<file path="config.mk">
export PLATFORM = asap7
export DESIGN_NAME = wta_inhibit_arbiter
export DESIGN_NICKNAME = d
export VERILOG_FILES = /design/src/rtl/wta_inhibit_arbiter.sv
export SDC_FILE = /design/constraint.sdc
export NUM_CORES = 1
export LEC_CHECK = 0
export ABC_AREA = 1
export BUFFER_PORTS_ARGS = -buffer_cell BUFx2_ASAP7_75t_R
export CORE_AREA = 3 3 11.1 14.4
export CORNER = WC
export CTS_BUF_LIST = BUFx4_ASAP7_75t_R BUFx8_ASAP7_75t_R BUFx16f_ASAP7_75t_R
export DETAILED_ROUTE_END_ITERATION = 7
export DIE_AREA = 0 0 14.1 17.4
export HOLD_SLACK_MARGIN = 8.0
export PLACE_DENSITY = 0.78
export SYNTH_ARGS = -nofsm -noshare
export SYNTH_HDL_FRONTEND = slang
export SYNTH_SLANG_ARGS = --single-unit
</file>
<file path="constraint.sdc">
# times in ps, capacitances in fF
create_clock -name CLK -period 590 [get_ports CLK]
set_input_delay 118 -clock CLK [delete_from_list [all_inputs] [get_ports CLK]]
set_output_delay 118 -clock CLK [all_outputs]
set_load 5 [all_outputs]
</file>
<file path="src/rtl/wta_inhibit_arbiter.sv">
// Winner-take-all lateral inhibition: picks one spiking neuron per event with rotating priority,
// then holds off all other neurons through DIFF_SPIKE for a fixed window.

module wta_inhibit_slice #(
  parameter int N_NEURON = 6,
  parameter int IDX_W    = 3,
  parameter int J        = 0
) (
  input  logic [IDX_W-1:0]    win,
  output logic [N_NEURON-2:0] bus
);
  // Bus of neuron J lists the other neurons in ascending order, skipping J itself
  always_comb begin
    bus = '0;
    for (int k = 0; k < N_NEURON-1; k++)
      if (int'(win) == ((k < J) ? k : k + 1)) bus[k] = 1'b1;
  end
endmodule

module wta_inhibit_arbiter #(
  parameter  int N_NEURON       = 6,
  parameter  int INHIBIT_CYCLES = 4,
  parameter  int CNT_W          = 16,
  localparam int IDX_W          = $clog2(N_NEURON),
  localparam int DW             = N_NEURON*(N_NEURON-1)
) (
  input  logic                CLK,
  input  logic                RST,
  input  logic [N_NEURON-1:0] SPIKE_IN,
  output logic [DW-1:0]       DIFF_SPIKE,
  output logic                WIN_VALID,
  input  logic                WIN_READY,
  output logic [IDX_W-1:0]    WIN_IDX,
  output logic                BUSY,
  output logic [CNT_W-1:0]    EVT_CNT,
  output logic [CNT_W-1:0]    DROP_CNT
);
  localparam int IC_W = (INHIBIT_CYCLES > 1) ? $clog2(INHIBIT_CYCLES) : 1;

  typedef enum logic {IDLE, INHIBIT} state_t;

  state_t            state_q, state_d;
  logic [IC_W-1:0]   cnt;
  logic [IDX_W-1:0]  ptr;
  logic [IDX_W-1:0]  win;
  logic [IDX_W-1:0]  idx;
  logic              hit;
  logic              sel;
  logic              leave;
  int                t;
  logic [DW-1:0]     diff_d;

  // Round-robin search: first set bit at or above ptr, wrapping at N_NEURON-1
  always_comb begin
    win = '0;
    hit = 1'b0;
    t   = 0;
    idx = '0;
    for (int i = 0; i < N_NEURON; i++) begin
      t = int'(ptr) + i;
      if (t >= N_NEURON) t = t - N_NEURON;
      idx = IDX_W'(t);
      if (!hit && SPIKE_IN[idx]) begin
        hit = 1'b1;
        win = idx;
      end
    end
  end

  for (genvar j = 0; j < N_NEURON; j++) begin : g_slice
    wta_inhibit_slice #(.N_NEURON(N_NEURON), .IDX_W(IDX_W), .J(j)) u_slice (
      .win (win),
      .bus (diff_d[j*(N_NEURON-1) +: N_NEURON-1])
    );
  end

  always_comb begin
    state_d = state_q;
    sel     = 1'b0;
    leave   = 1'b0;
    case (state_q)
      IDLE: if (|SPIKE_IN) begin
        sel     = 1'b1;
        state_d = INHIBIT;
      end
      INHIBIT: if (cnt == '0) begin
        leave   = 1'b1;
        state_d = IDLE;
      end
      default: state_d = IDLE;
    endcase
  end

  always_ff @(posedge CLK) begin
    if (RST) state_q <= IDLE;
    else     state_q <= state_d;
  end

  always_ff @(posedge CLK) begin
    if (RST) begin
      DIFF_SPIKE <= '0;
      WIN_VALID  <= 1'b0;
      WIN_IDX    <= '0;
      BUSY       <= 1'b0;
      EVT_CNT    <= '0;
      DROP_CNT   <= '0;
      cnt        <= '0;
      ptr        <= '0;
    end else begin
      if (sel) begin
        DIFF_SPIKE <= diff_d;
        BUSY       <= 1'b1;
        cnt        <= IC_W'(INHIBIT_CYCLES-1);
        ptr        <= (int'(win) == N_NEURON-1) ? '0 : win + 1'b1;
        if (~&EVT_CNT) EVT_CNT <= EVT_CNT + 1'b1;
      end else if (leave) begin
        DIFF_SPIKE <= '0;
        BUSY       <= 1'b0;
      end else if (state_q == INHIBIT) begin
        cnt <= cnt - 1'b1;
      end

      // 1-deep output register: a new winner only lands if the slot is free or draining now
      if (sel) begin
        if (!WIN_VALID || WIN_READY) begin
          WIN_IDX   <= win;
          WIN_VALID <= 1'b1;
        end else if (~&DROP_CNT) begin
          DROP_CNT <= DROP_CNT + 1'b1;
        end
      end else if (WIN_VALID && WIN_READY) begin
        WIN_VALID <= 1'b0;
      end
    end
  end
endmodule

</file>
# Yosys cells after proc, flatten, opt, wreduce, memory -nomap -nowiden
# Index checks and enable logic that the tools add are counted.
# totals
ff_bits,73
input_bits,9
output_inout_bits,67
word_cells,125
# classes
addsub,15
n_lt_le_gt_ge,12
n_eq_ne,7
mux,52
bitwise,4
n_reduce_logical,26
# op_table
operator,count
two-way mux 30 bit,2
two-way mux 3 bit,13
adder 16 x 1 -> 16 bit (second input constant),2
AND reduction 16 bit,2
two-way mux 1 bit,27
less-than comparator 3 x 4 -> 1 bit (second input constant),6
>= comparator 4 x 3 -> 1 bit (second input constant),5
binary-select mux 1 bit (select 3 bit),6
subtractor 3 bit (second input constant),6
== test 3 bit (second input constant),4
adder 3 x 2 -> 4 bit (second input constant),2
adder 3 x 3 -> 4 bit (second input constant),2
AND reduction 2 bit,4
logical AND 1 bit,6
zero test 1 bit,6
two-way mux 2 bit,3
nonzero test 2 bit,3
OR reduction 6 bit,1
adder 3 x 1 -> 4 bit (second input constant),1
inverter 1 bit,4
adder 3 x 1 -> 3 bit (second input constant),1
== test 3 x 2 -> 1 bit (second input constant),1
>= comparator 3 bit (second input constant),1
zero test 3 bit,1
7 further kinds,7

# Depth between registers and ports, before layout
# Gate-level depths: netlist of run 1.
# depth
word_depth,23
depth_mapped,15
mapped_depth_nobuf,14

# By module
# A second synthesis of run 1 with hierarchy kept.
# hier_totals
hier_cells,533
area_unflattened_um2,64.546
# modules_own_cells
mod,n_inst,cells_each,area_each_um2,seq_area_each_um2
wta_inhibit_arbiter,1,481,57.343,21.287
wta_inhibit_slice at g_slice[3].u_slice ...,2,9,1.137,0.000
wta_inhibit_slice at g_slice[4].u_slice,1,9,1.735,0.000
wta_inhibit_slice at g_slice[2].u_slice,1,9,1.225,0.000
wta_inhibit_slice at g_slice[0].u_slice,1,8,0.991,0.000
wta_inhibit_slice at g_slice[1].u_slice,1,8,0.977,0.000

# Worst setup path before layout of run 1
# Ideal clock, no wire load.
# synth_path
path_kind,input to register
start,input port SPIKE_IN[2]
end,register DROP_CNT[14]
arrival_ps,519.8
t_required_ps,561.1
slack_ps,41.3
path_stages,10
cell_sequence,OR4x1 OR3x1 NAND2x2 INVx1 AND3x1 BUFx3 AND3x1 NAND2x1 AND2x2 OA21x2
# synth_between
elab_chain_len,4
# synth_lines
item,line_no,text
"start, declared",29,"input logic [N_NEURON-1:0] SPIKE_IN,"
OR reduction 6 bit,82,IDLE: if (|SPIKE_IN) begin
two-way mux 1 bit,82,
two-way mux 1 bit,81,case (state_q)
AND reduction 3 bit (no source line),-,
"end signal, assigned",129,DROP_CNT <= DROP_CNT + 1'b1;
"end, declared",36,output logic [CNT_W-1:0] DROP_CNT
# No other way between the ends.
# A chain may end at the register's enable or synchronous reset.

# Worst setup path after layout of run 1
# layout_path
start,register ptr[0]
end,register ptr[1]
# layout_between
elab_chain_len,22
elab_cells_between_ends,59
# layout_lines
item,line_no,text
"start, declared",44,logic [IDX_W-1:0] ptr;
"start signal, assigned",114,ptr <= (int'(win) == N_NEURON-1) ? '0 : win + 1'b1;
"parallel branches: the longest is 19 deep, another holds adder 3 x 1 -> 4 bit",-,
two-way mux 3 bit (*),63,if (!hit && SPIKE_IN[idx]) begin
adder 3 x 1 -> 3 bit or == test 3 bit (tied branches),114,
two-way mux 3 bit (*),114,
# Mark *: on every way between the ends. The select of a mux whose other input is x is not followed.

==> run summary, run 1 <==
Synth warn - 1
Via/cell ratio - 5.925
Tot Pwr - 350.4 uW
Setup CP Type - reg -> reg
Synth area leaders - DFFHQNx1 (30%), NAND2x1 (10%), AOI21x1 (8.2%)
# hold bufs at CTS - 0
Worst-path clk slew - 41 ps
VDD IR-drop max - 0.001636 V
Reg2Reg Setup Slack - 23 ps
Clk root buf - BUFx4
Starting Density - 52.99%
# rows - 41
Async S/R FF share, synth - 0%
Core ar. - 89.07 um^2
Most common library cells after synthesis - INVx1 (71), NAND2x1 (56), DFFHQNx1 (49)
First-pass GRT wire length - 1528 um
Total track usage - 4.768%
Maximum fanout along the worst path - 15
Via count - 3,306
Chip height - 17.40 um
Worst path cell trace - BUFx6f -> BUFx2 -> NAND2x1 -> OA21x2 -> NAND2x1 -> AOI21x1 -> NAND3x2 -> NOR2x2 -> AO21x1 -> OAI21x1 -> NOR2x2 -> AOI21x1 -> AOI21x1
Pin count of the biggest net entering global routing - 28
Final Skew - 6.439 ps
Number of global-route vias before repair - 3,214
Mapped Area - 47.20 um^2
Pwr Density - 6466 nW/um^2
Clk sinks - 49
Post-synth top flop - DFFHQNx1
Kind of cell adding the most delay to the critical path - compound AO/OA/AOI/OAI gates
Status - finished clean
Die X - 14.10 um
Diode count - 0
Worst path arrival time - 631 ps
TritonCTS buffer count - 5
Type of origin of the critical path - flip-flop
HP Class - reg -> reg
IO Port Bufs - 75
Die Area - 245.3 um^2
Yosys top cell area share - 30.27%
H-Tree Level Count - 2
Slew HR - 45.71%
CP max stage delay - 93 ps
Setup-failing EPs final - 0
Detailed Routing Iterations Pass 1 - 4
Area Growth Syn to Fin - 14.83%
Syn Area/Cell - 0.1146 um^2
Share of layout cells above drive strength 1 - 35.08%
Synth area leader - DFFHQNx1
Crit path time final - 566.8 ps
Crit-path slowest cell - DFFHQNx1
Crit path capture type - flip-flop
F_max - 1.764 GHz
Leak - 0.6955 uW
GPL Wtd Cong - 0.5595
Initial DRC count - 74
Slew @ Worst Pin - 173.7 ps
Post-Syn Instances - 412
Final Hold Fails - 0
# IOs - 76
Worst path most repeated cell - AOI21x1
Mapped Nets - 421
DRT antenna net count - 0
Synth cell types - 31
Final Max Tran Viols - 0
Routed WL - 972 um
Worst-Skew Late Latency - 84 ps
CTS tree - built
Hold WS - 79.15 ps
GRT overflow - 0
Synth Register Bits - 49
Clock Tree Buf Depth - 2
Sequential share of the synthesized area - 30.27%
CP bufs+invs - 2
Nets@finish - 484
Share of the clock period used by the worst path - 96.07%
Critical Path RT - 654 ps
Number of remaining DRC errors - 0
Cell with the most instances after synthesis - INVx1
DPL Wire Length - 814.4 um
Max-cap violations - 0
WL/cell - 1.742 um
-- where the power goes --
| group | internal (uW) | total, uW | switching (uW) | leakage (uW) |
|---|---|---|---|---|
| combinational | 70.3 | 209 | 138 | 0.549 |
| sequential | 88.8 | 91.8 | 2.90 | 0.128 |
| clock | 25.6 | 49.6 | 23.9 | 0.0186 |
-- placed cells by master, fill, tap and decap left out --
master / count
AND2x2: 16
AND2x4: 1
AND3x1: 29
AND4x1: 3
AND5x1: 2
AO21x1: 15
AO32x1: 1
AOI211x1: 2
AOI21x1: 33
BUFx16f: 1
BUFx2: 90
BUFx3: 1
BUFx4: 7
BUFx5: 1
BUFx6f: 2
DFFHQNx1: 49
INVx1: 71
INVx2: 4
INVx4: 1
INVx6: 1
INVx8: 1
NAND2x1: 55
NAND2x2: 6
NAND3x1: 7
NAND3x2: 3
NOR2x1: 27
NOR2x2: 7
NOR3x1: 1
OA211x2: 2
OA21x2: 22
OA31x2: 1
OAI21x1: 11
OR3x1: 2
OR4x1: 1
-- path summary, 6_finish.rpt --
check	startpoint	to	cells after the start
setup reg to reg	ptr[0]	ptr[1]	13
hold / removal	DROP_CNT[9]	DROP_CNT[9]	1
setup / recovery	ptr[0]	ptr[1]	13
hold reg to reg	DROP_CNT[9]	DROP_CNT[9]	1
-- layer usage --
layer  GRT usage (%)  wire length [um]  vias up
M6                 0                 0        0
M4             3.161               114       63
M1                 -                 -     1392
M2             7.442               285     1691
M5             1.556                50        0
M3             10.87               521      160
M7                 0                 0        -
-- cell type report --
type                            instances  area, um^2
Tap cell                               82       2.391
Sequential cell                        49       14.29
Timing Repair Buffer                   94       7.057
Fill cell                             485       34.88
Clock buffer                            8       1.035
Multi-Input combinational cell        247       25.73
Inverter                               78       3.689
-- per-stage QoR --
step | utilization, % | instance area [um^2] | setup slack [ps] | TNS, ps | std cells
global route | 60.84 | 54.19 | -0.7176 | -0.9246 | 558
finish | 60.84 | 54.19 | 23.17 | 0 | 558
CTS | 60.03 | 53.46 | 13.55 | 0 | 549
floorplan | - | 47.20 | 41.32 | 0 | 412
global placement | 58.86 | 52.43 | 25.07 | 0 | 541
detailed placement | 58.86 | 52.43 | 18.40 | 0 | 541
-- flip-flops by register name, summed over array words and instances, names as in the netlist --
name	count
BUSY	1
DIFF_SPIKE	6
DROP_CNT	16
EVT_CNT	16
WIN_IDX	3
WIN_VALID	1
cnt	2
ptr	3
state_q	1
-- what timing repair did --
action	4_1_cts	5_1_grt
setup endpoints to repair	0	8
setup buffers	0	9
endpoints found under the hold margin	0	0
gates resized for setup	0	1
-- kinds of logic (layout without fill, tap and decap cells) --
kind of cell | after synthesis | count (layout) | synth area share (%)
AOI/OAI and AO/OA | 87 | 87 | 20.36
buffers and inverters | 116 | 180 | 15.32
DFF | 49 | 49 | 30.27
and+or+nand+nor | 160 | 160 | 34.04
Note: power is estimated with default switching activity, not from simulation.
==> run 2: changes to the inputs <==
clock period = 740 ps   (was 590 ps; I/O delays follow)
==> run 2 against run 1 <==
Effect of this change: critical path depth shrank 1; largest power group unchanged; first-iteration DRC count is 14% lower; combinational power shrank 26%; worst hold slack worse by 0.46 ps; flip-flop and latch count did not move; non-clock buffer count down 16; global-route usage rose by 0.13 points; clock power shrank 41%; critical path type unchanged; wire length shrank 0.41%; register-to-register slack gained 64 ps; worst setup slack better by 64 ps.
==> run summary, run 2 (synthesized netlist as in run 1, its figures left out) <==
Crit path capture type - flip-flop (unchanged)
Final Hold Fails - 0 (unchanged)
Slew HR - 42.02% (was 45.71%)
Final Skew - 6.223 ps (was 6.439 ps)
Reg2Reg Setup Slack - 88 ps (was 23 ps)
Hold Startpoint - EVT_CNT[5] (was DROP_CNT[9])
Worst-Skew Late Latency - 84 ps (about the same)
# rows - 41 (unchanged)
Starting Density - 52.99% (unchanged)
Setup-failing EPs final - 0 (unchanged)
Worst-path clk slew - 41 ps (about the same)
H-Tree Level Count - 2 (unchanged)
Resize count post-CTS - 0 (unchanged)
Critical Path RT - 800 ps (was 654 ps)
Chip height - 17.40 um (unchanged)
Status - finished clean (unchanged)
Switching Power - 129.3 uW (was 165.0 uW)
Type of origin of the critical path - flip-flop (unchanged)
Routed WL - 968 um (was 972 um)
Total track usage - 4.901% (was 4.768%)
Clock power share - 11.2% (was 14.1%)
Clock Tree Buf Depth - 2 (unchanged)
Most frequent cells in the layout - BUFx2 (78), INVx1 (71), NAND2x1 (56) (was BUFx2 (90), INVx1 (71), NAND2x1 (55))
Crit path time final - 652.4 ps (was 566.8 ps)
Share of the clock period used by the worst path - 88.16% (was 96.07%)
Core ar. - 89.07 um^2 (unchanged)
WL M4 - 106 um (was 114 um)
WL/cell - 1.789 um (was 1.742 um)
Maximum fanout along the worst path - 8 (was 15)
Sequential share of power - 29.6% (was 26.2%)
HP Class - reg -> reg (unchanged)
DPL Wire Length - 827 um (was 814.4 um)
Logic pwr share - 59.2% (was 59.6%)
Initial DRC count - 64 (was 74)
Number of global-route vias before repair - 3,181 (was 3,214)
GPL Wtd Cong - 0.5525 (was 0.5595)
Routed M3 length - 544 um (was 521 um)
Via/cell ratio - 5.887 (was 5.925)
Critical R2R Launch - ptr[0] (unchanged)
Worst path arrival time - 713 ps (was 631 ps)
IO Port Bufs - 75 (unchanged)
Pint - 130.6 uW (was 184.7 uW)
DRT M2 WL - 271 um (was 285 um)
Sw frac - 49.63% (was 47.09%)
TritonCTS buffer count - 5 (unchanged)
Pin count of the biggest net entering global routing - 30 (was 28)
Max-cap violations - 0 (unchanged)
Fill cells - 518 (was 485)
Placed instance area - 51.73 um^2 (was 52.43 um^2)
Via count - 3,185 (was 3,306)
Hold endpoint - EVT_CNT[5] (was DROP_CNT[9])
Leak - 0.6613 uW (was 0.6955 uW)
Finished Cell Area - 52.37 um^2 (was 54.19 um^2)
GRT overflow - 0 (unchanged)
Number of remaining DRC errors - 0 (unchanged)
Worst hold stages - 1 (unchanged)
DRT antenna net count - 0 (unchanged)
F_max - 1.533 GHz (was 1.764 GHz)
Setup CP Type - reg -> reg (unchanged)
Die Area - 245.3 um^2 (unchanged)
Leading cell type in the layout, fill and taps excluded - BUFx2 (unchanged)
Nets@finish - 468 (was 484)
Die X - 14.10 um (unchanged)
Clk root buf - BUFx4 (unchanged)
RSZ-0062 raised after global routing - no
First-pass GRT wire length - 1552 um (was 1528 um)
Clk sinks - 49 (unchanged)
Detailed Routing Iterations Pass 1 - 2 (was 4)
Post-CTS Setup Bufs - 0 (unchanged)
R2R depth - 12 (was 13)
VDD IR-drop max - 0.001270 V (was 0.001636 V)
Pwr Density - 4974 nW/um^2 (was 6466 nW/um^2)
Diode count - 0 (unchanged)
# hold bufs at CTS - 0 (unchanged)
CTS tree - built (unchanged)
Share of layout cells above drive strength 1 - 32.46% (was 35.08%)
Slew @ Worst Pin - 185.5 ps (was 173.7 ps)
R2r endpoint - ptr[1] (unchanged)
Final core area utilization - 58.80% (was 60.84%)
Final Max Tran Viols - 0 (unchanged)
Largest regs - DROP_CNT x16, EVT_CNT x16, DIFF_SPIKE x6 (unchanged)
# IOs - 76 (unchanged)
Area Growth Syn to Fin - 10.97% (was 14.83%)
Setup TNS - 0 ps (unchanged)
-- run 2: cell type report --
class	instances	area [um^2]	area share [%]
well taps	82	2.391	4.566
repair buffers	78	5.686	10.86
clock buffers	5	0.5103	0.9744
inverters	78	3.689	7.043
multi-input cells	247	25.68	49.03
clock inverters	2	0.1312	0.2506
flip-flops and latches	49	14.29	27.28
-- run 2: power groups by stage --
stage                     Combinational, uW  Sequential (uW)  Clock (uW)
final                                   154             77.0        29.3
after global routing                    162             77.4        31.4
after CTS                               156             77.0        29.7
after detailed placement                156             79.7           0
after global placement                  154             79.6           0
after floorplan                         147             76.1           0
-- run 2: worst max-delay path: stages (launching register included) --
cell	delay [ps]
DFFHQNx1	139
BUFx2	77
NAND3x1	39
NAND2x1	42
AND2x2	46
AOI21x1	47
NAND3x2	30
NOR2x2	35
AO21x1	48
OAI21x1	36
NOR2x2	40
AOI21x1	26
AOI21x1	19
-- run 2: layer usage --
| metal | vias to the layer above | global-route usage, % | part of all wire, % |
|---|---|---|---|
| M7 | - | 0 | 0 |
| M6 | 0 | 0 | 0 |
| M5 | 0 | 1.410 | 4.6 |
| M4 | 63 | 3.080 | 11 |
| M3 | 122 | 11.50 | 56 |
| M2 | 1641 | 7.583 | 28 |
| M1 | 1359 | - | - |
-- run 2: worst max-delay path by stage --
| stage | from | to | slack [ps] | cells past startpoint |
|---|---|---|---|---|
| after floorplan | SPIKE_IN[2] | DROP_CNT[14] | 161 | 10 |
| after global placement | SPIKE_IN[3] | DROP_CNT[3] | 93 | 10 |
| after detailed placement | SPIKE_IN[3] | DROP_CNT[3] | 78 | 10 |
| after CTS | ptr[0] | DIFF_SPIKE[28] | 88 | 12 |
| after global routing | ptr[0] | DIFF_SPIKE[28] | 62 | 12 |
| final | ptr[0] | ptr[1] | 88 | 12 |
-- run 2: stage by stage --
| step | setup WS, ps | instances | total power, uW | hold slack, ps |
|---|---|---|---|---|
| after floorplan | 161.3 | 412 | 223.3 | 75.58 |
| after global placement | 93.19 | 534 | 233.6 | 77.32 |
| after detailed placement | 78.30 | 534 | 235.5 | 78.82 |
| after CTS | 87.69 | 541 | 262.7 | 78.77 |
| after global routing | 61.91 | 541 | 270.9 | 82.60 |
| final | 87.61 | 541 | 260.5 | 78.68 |
